<file path="config.mk">
export PLATFORM = asap7
export DESIGN_NAME = spi_xfer_ctrl_flat
export DESIGN_NICKNAME = d
export VERILOG_FILES = /design/src/rtl/spi_xfer_ctrl_if.sv /design/src/rtl/spi_xfer_ctrl.sv /design/src/flat_wrapper.sv
export SDC_FILE = /design/constraint.sdc
export NUM_CORES = 1
export LEC_CHECK = 0
export BUFFER_PORTS_ARGS = -buffer_cell BUFx2_ASAP7_75t_R
export CORE_AREA = 0.8 0.8 5.2 5.4
export CORNER = TC
export DETAILED_ROUTE_END_ITERATION = 10
export DIE_AREA = 0 0 6 6.2
export PLACE_DENSITY = 0.84
export SLEW_MARGIN = 10
export SYNTH_ARGS = -nofsm -noshare
export SYNTH_HDL_FRONTEND = slang
export SYNTH_SLANG_ARGS = --single-unit
</file>
<file path="constraint.sdc">
# times in ps, capacitances in fF
create_clock -name Sample_clk -period 275 [get_ports Sample_clk]
set_input_delay 55 -clock Sample_clk [delete_from_list [all_inputs] [get_ports Sample_clk]]
set_output_delay 55 -clock Sample_clk [all_outputs]
set_load 0.5 [all_outputs]
</file>
<file path="src/rtl/spi_xfer_ctrl_if.sv">
// Handshake and control bundle between the SPI transfer controller and its
// CPU-side register block / shifter.
interface spi_xfer_ctrl_if;
  logic spe;
  logic start;
  logic cpol;
  logic spif_clr;
  logic SCK;
  logic SS_n;
  logic shifter_en;
  logic SPDR_rd_en;
  logic SPDR_wr_en;
  logic SPIF;
  logic WCOL;
  logic busy;

  modport slave (
    input  spe, start, cpol, spif_clr,
    output SCK, SS_n, shifter_en, SPDR_rd_en, SPDR_wr_en, SPIF, WCOL, busy
  );

  modport master (
    output spe, start, cpol, spif_clr,
    input  SCK, SS_n, shifter_en, SPDR_rd_en, SPDR_wr_en, SPIF, WCOL, busy
  );
endinterface

</file>
<file path="src/rtl/spi_xfer_ctrl.sv">
// SPI master transfer sequencer: load, shift DWIDTH bits on SCK, commit, flag.
// Write-collision detection is built only when SPI_WCOL_DETECT_EN is defined.
//
// state | meaning
// IDLE  | waiting for start with spe high; SCK follows cpol
// LOAD  | one cycle: shifter loaded from SPDR, cpol latched, counters cleared
// SHIFT | SCK toggles every CLK_DIV cycles for DWIDTH full pulses
// DONE  | one cycle: received word committed, SPIF set
module spi_xfer_ctrl #(
  parameter int DWIDTH  = 8,
  parameter int CLK_DIV = 4
) (
  input logic             Sample_clk,
  input logic             rst,
  spi_xfer_ctrl_if.slave  bus
);

  localparam int DIV_W = (CLK_DIV > 1) ? $clog2(CLK_DIV) : 1;
  localparam int BIT_W = $clog2(DWIDTH + 1);

  typedef enum logic [1:0] {
    S_IDLE,
    S_LOAD,
    S_SHIFT,
    S_DONE
  } state_t;

  state_t             state_q;
  state_t             state_d;
  logic [DIV_W-1:0]   div_q;
  logic [BIT_W-1:0]   bit_q;
  logic               sck_q;
  logic               cpol_q;
  logic               spif_q;
  logic               run_q;
  logic               div_tc;
  logic               trail_edge;
  logic               last_edge;

  logic sck_d;
  logic ss_n_d;
  logic shifter_en_d;
  logic rd_en_d;
  logic wr_en_d;

  assign div_tc     = (div_q == DIV_W'(CLK_DIV - 1));
  assign trail_edge = div_tc && (sck_q != cpol_q);
  assign last_edge  = trail_edge && (bit_q == BIT_W'(DWIDTH - 1));

  always_ff @(posedge Sample_clk or negedge rst) begin
    if (!rst) begin
      state_q <= S_IDLE;
    end else begin
      state_q <= state_d;
    end
  end

  always_comb begin
    state_d      = state_q;
    sck_d        = run_q ? bus.cpol : 1'b0;
    ss_n_d       = 1'b1;
    shifter_en_d = 1'b0;
    rd_en_d      = 1'b0;
    wr_en_d      = 1'b0;
    case (state_q)
      S_IDLE: begin
        if (bus.spe && bus.start) state_d = S_LOAD;
      end
      S_LOAD: begin
        ss_n_d  = 1'b0;
        rd_en_d = 1'b1;
        state_d = bus.spe ? S_SHIFT : S_IDLE;
      end
      S_SHIFT: begin
        ss_n_d       = 1'b0;
        shifter_en_d = 1'b1;
        sck_d        = sck_q;
        if (!bus.spe)      state_d = S_IDLE;
        else if (last_edge) state_d = S_DONE;
      end
      S_DONE: begin
        wr_en_d = 1'b1;
        sck_d   = cpol_q;
        state_d = S_IDLE;
      end
      default: state_d = S_IDLE;
    endcase
  end

  // Divider and bit counter only run inside SHIFT; LOAD re-arms them.
  always_ff @(posedge Sample_clk or negedge rst) begin
    if (!rst) begin
      div_q  <= '0;
      bit_q  <= '0;
      sck_q  <= 1'b0;
      cpol_q <= 1'b0;
      run_q  <= 1'b0;
    end else begin
      run_q <= 1'b1;
      case (state_q)
        S_LOAD: begin
          div_q  <= '0;
          bit_q  <= '0;
          cpol_q <= bus.cpol;
          sck_q  <= bus.cpol;
        end
        S_SHIFT: begin
          if (div_tc) begin
            div_q <= '0;
            sck_q <= ~sck_q;
            if (trail_edge) bit_q <= bit_q + BIT_W'(1);
          end else begin
            div_q <= div_q + DIV_W'(1);
          end
        end
        default: ;
      endcase
    end
  end

  always_ff @(posedge Sample_clk or negedge rst) begin
    if (!rst) begin
      spif_q <= 1'b0;
    end else if (state_q == S_DONE) begin
      spif_q <= 1'b1;
    end else if (bus.spif_clr) begin
      spif_q <= 1'b0;
    end
  end

`ifdef SPI_WCOL_DETECT_EN
  logic wcol_q;

  always_ff @(posedge Sample_clk or negedge rst) begin
    if (!rst) begin
      wcol_q <= 1'b0;
    end else if (bus.start && (state_q != S_IDLE)) begin
      wcol_q <= 1'b1;
    end else if (bus.spif_clr) begin
      wcol_q <= 1'b0;
    end
  end

  assign bus.WCOL = wcol_q;
`else
  assign bus.WCOL = 1'b0;
`endif

  // SPIF is visible in the DONE cycle itself, then held by the register.
  assign bus.SPIF       = spif_q | (state_q == S_DONE);
  assign bus.SCK        = sck_d;
  assign bus.SS_n       = ss_n_d;
  assign bus.shifter_en = shifter_en_d;
  assign bus.SPDR_rd_en = rd_en_d;
  assign bus.SPDR_wr_en = wr_en_d;
  assign bus.busy       = (state_q != S_IDLE);

endmodule

</file>
<file path="src/flat_wrapper.sv">
// flat-port wrapper written by rule: the top's interface ports become plain ports
module spi_xfer_ctrl_flat 
#(
  parameter int DWIDTH  = 8,
  parameter int CLK_DIV = 4
)
  (Sample_clk, rst, bus_spe, bus_start, bus_cpol, bus_spif_clr, bus_SCK, bus_SS_n, bus_shifter_en, bus_SPDR_rd_en, bus_SPDR_wr_en, bus_SPIF, bus_WCOL, bus_busy);
  spi_xfer_ctrl_if bus_i ();
  input logic Sample_clk;
  input logic rst;
  input wire logic [$bits(bus_i.spe)-1:0] bus_spe;
  input wire logic [$bits(bus_i.start)-1:0] bus_start;
  input wire logic [$bits(bus_i.cpol)-1:0] bus_cpol;
  input wire logic [$bits(bus_i.spif_clr)-1:0] bus_spif_clr;
  output wire logic [$bits(bus_i.SCK)-1:0] bus_SCK;
  output wire logic [$bits(bus_i.SS_n)-1:0] bus_SS_n;
  output wire logic [$bits(bus_i.shifter_en)-1:0] bus_shifter_en;
  output wire logic [$bits(bus_i.SPDR_rd_en)-1:0] bus_SPDR_rd_en;
  output wire logic [$bits(bus_i.SPDR_wr_en)-1:0] bus_SPDR_wr_en;
  output wire logic [$bits(bus_i.SPIF)-1:0] bus_SPIF;
  output wire logic [$bits(bus_i.WCOL)-1:0] bus_WCOL;
  output wire logic [$bits(bus_i.busy)-1:0] bus_busy;
  assign bus_i.spe = bus_spe;
  assign bus_i.start = bus_start;
  assign bus_i.cpol = bus_cpol;
  assign bus_i.spif_clr = bus_spif_clr;
  assign bus_SCK = bus_i.SCK;
  assign bus_SS_n = bus_i.SS_n;
  assign bus_shifter_en = bus_i.shifter_en;
  assign bus_SPDR_rd_en = bus_i.SPDR_rd_en;
  assign bus_SPDR_wr_en = bus_i.SPDR_wr_en;
  assign bus_SPIF = bus_i.SPIF;
  assign bus_WCOL = bus_i.WCOL;
  assign bus_busy = bus_i.busy;
  spi_xfer_ctrl #(.DWIDTH(DWIDTH), .CLK_DIV(CLK_DIV)) u_core (.Sample_clk(Sample_clk), .rst(rst), .bus(bus_i));
endmodule
</file>
==> results.sh <==
export IMPL_status="completed"
export IMPL_synth_top_cell_by_area="DFFASRHQNx1"
export IMPL_finalWirelength_microns=169
export IMPL_fp_dieW_microns=6
export IMPL_ys_seq_elements=12
export IMPL_place_inst=128
export IMPL_ant_nets=0
export IMPL_top_layer_used="M5"
export IMPL_cts_htree_levels=1
export IMPL_period_needed_ps=271.5
export IMPL_grt_pass1_vias=691
export IMPL_final_hold_viol_count=0
export IMPL_crit_buf_inv=3
export IMPL_clk_latency_ps=41
export IMPL_powerDensity_nw_per_um2=10030
export IMPL_drive_gt1_share_pct=41.90
export IMPL_final_cells=139
export IMPL_cp_start_kind="flop"
export IMPL_synth_top_flop_cell="DFFASRHQNx1"
export IMPL_hold_path_class="in -> async"
export IMPL_synthArstFlopShare_pct=100.0
export IMPL_vias=736
export IMPL_timing_hold_ws_ps=10.26
export IMPL_finClkSkew_ps=2.785
export IMPL_grt_remaining_overflow=0
export IMPL_clock_sinks=12
export IMPL_rsz0062_at_grt="true"
export IMPL_cts_buffers=3
export IMPL_synth_avg_cell_area_sq_um=0.1393
export IMPL_design_core_area_sq_um=20.08
export IMPL_die_area_sq_um=37.20
export IMPL_ys_types=24
export IMPL_initial_utilization_pct=48.58
export IMPL_max_cap_viol_count=0
export IMPL_fin_tns_setup_ps=0
export IMPL_worst_slew_pin_transition_ps=68.90
export IMPL_port_buffer_count=12
export IMPL_rr_worst_depth=4
export IMPL_clkTransAtPathRegs_ps=23
export IMPL_critPathMaxFanout=5
export IMPL_cts_tree="done"
export IMPL_place_congestion=0.4612
export IMPL_reg2reg_from="u_core.sck_q"
export IMPL_fin_nets=112
export IMPL_grt_pass1_wl_microns=274
export IMPL_grt_total_usage_pct=6.141
export IMPL_synth_cells=70
export IMPL_finalSetupViolations=0
export IMPL_wire_per_inst_microns=1.216
export IMPL_cts_buffer_depth=2
export IMPL_register_area_sq_um=4.549
export IMPL_wl_m4_microns=11
export IMPL_synth_area_top_cells="DFFASRHQNx1, OAI21x1, AND3x1, INVx1, NAND2x1"
export IMPL_crit_chain="BUFx6f, BUFx3, OAI21x1, BUFx2"
export IMPL_cp_arrival_ps=216
export IMPL_fmax_mhz=3683
export IMPL_dr_pass1_iters=2
export IMPL_die_h_microns=6.200
export IMPL_yosys_top_cells_count="DFFASRHQNx1, INVx1, AND3x1, NAND2x1"
export IMPL_dr_first_iter_drc_count=5
export IMPL_worst_path_stages=4
export IMPL_slew_headroom_pct=78.47
export IMPL_cp_slowest_cell="DFFASRHQNx1"
export IMPL_cp_required_ps=220
export IMPL_crit_type="reg -> out"
export IMPL_multi_input_area_sq_um=4.520
export IMPL_rows=17
export IMPL_wl_m3_microns=90
export IMPL_grt_max_degree=13
export IMPL_syn2layout_area_growth_pct=37.67
export IMPL_fin_crit_sh_pct=98.72
export IMPL_drc=0
export IMPL_p_leak_nw=10.12
export IMPL_ys_seq_area_share_pct=46.64
export IMPL_slew_violations=0
export IMPL_yosysMostFrequentCell="DFFASRHQNx1"
export IMPL_wl_m2_microns=57
export IMPL_hpwl_microns=125.9
export IMPL_end_kind="primary output"
export IMPL_vias_per_cell=5.295
export IMPL_synth_area_sq_um=9.754
export IMPL_cpPeakStageDelay_ps=88
export IMPL_yosys_warnings=1
export IMPL_nFillCells=106
export IMPL_cts_root_buf="BUFx2"
export IMPL_crit_start="u_core.state_q[1]"
export IMPL_synth_top_area_share_pct=46.64
export IMPL_ir_worst_vdd_mv=3.660
export IMPL_io_pins=14
export IMPL_diodes=0
export IMPL_cp_top_family="flip-flops"
export IMPL_post_route_util_pct=66.88
==> where the power goes <==
group	switching, mW	total [mW]	internal [mW]	leakage, nW
logic	0.0193	0.0434	0.0241	7.82
registers	0.00722	0.0506	0.0434	1.85
clock network	0.0175	0.0407	0.0233	0.443
==> cell usage in the layout, fill, tap and decap left out, types with 3 or more instances in the layout <==
| master | n |
|---|---|
| DFFASRHQNx1 | 12 |
| OR2x2 | 4 |
| TIEHIx1 | 13 |
| INVx2 | 3 |
| BUFx3 | 9 |
| INVx1 | 7 |
| AO21x1 | 4 |
| NAND2x1 | 4 |
| OAI21x1 | 4 |
| NOR2x1 | 3 |
| BUFx2 | 14 |
| AND3x1 | 5 |
| OA211x2 | 3 |
==> metrics by stage <==
| stage | total power [mW] | setup slack (ps) | area, sq um |
|---|---|---|---|
| after floorplan | 0.08155 | 35.06 | 10.28 |
| after global placement | 0.08924 | 38.53 | 12.19 |
| after detailed placement | 0.08988 | 37.65 | 12.19 |
| after CTS | 0.1302 | -0.4820 | 12.67 |
| after global routing | 0.1390 | -4.102 | 13.43 |
| final | 0.1347 | 3.508 | 13.43 |
==> sequential cells by signal, indices dropped and copies added (netlist names) <==
register and cells:
u_core.bit_q 4, u_core.cpol_q 1, u_core.div_q 2, u_core.run_q 1, u_core.sck_q 1, u_core.spif_q 1, u_core.state_q 2
==> layout make-up <==
cell class / count / share of cell area, %
Sequential cell: 12 / 33.88
Multi-Input combinational cell: 43 / 33.66
Timing Repair Buffer: 22 / 14.01
Tap cell: 34 / 7.383
Tie cell: 14 / 4.560
Inverter: 10 / 3.583
Clock buffer: 4 / 2.932
==> layer usage <==
metal / global-route usage, % / up-vias
M7: 0 / -
M6: 0 / 0
M5: 3.890 / 0
M4: 1.773 / 11
M3: 13.09 / 34
M2: 11.40 / 404
M1: - / 287
==> logic make-up after synthesis <==
logic type | share of synthesized area [%]
compound gates | 19.28
xor+xnor | 5.082
buf+inv | 6.726
flops | 46.64
other cells | 0.8969
simple gates | 21.38
==> worst paths after layout <==
kind | to | slack [ps]
max | bus_SPIF | 4
max in group asynchronous | u_core.state_q[0] | 247
min reg2reg | u_core.spif_q | 62
min in group Sample_clk | u_core.spif_q | 20
max reg2reg | u_core.bit_q[3] | 33
min | u_core.cpol_q | 10
==> repair_timing <==
| action | 4_1_cts | 5_1_grt |
|---|---|---|
| setup buffers | 1 | 6 |
| pin swaps | 0 | 1 |
| setup endpoints to repair | 2 | 3 |
| hold buffers | 0 | 0 |
| resized for setup | 0 | 8 |
(Power assumes the default switching activity.)
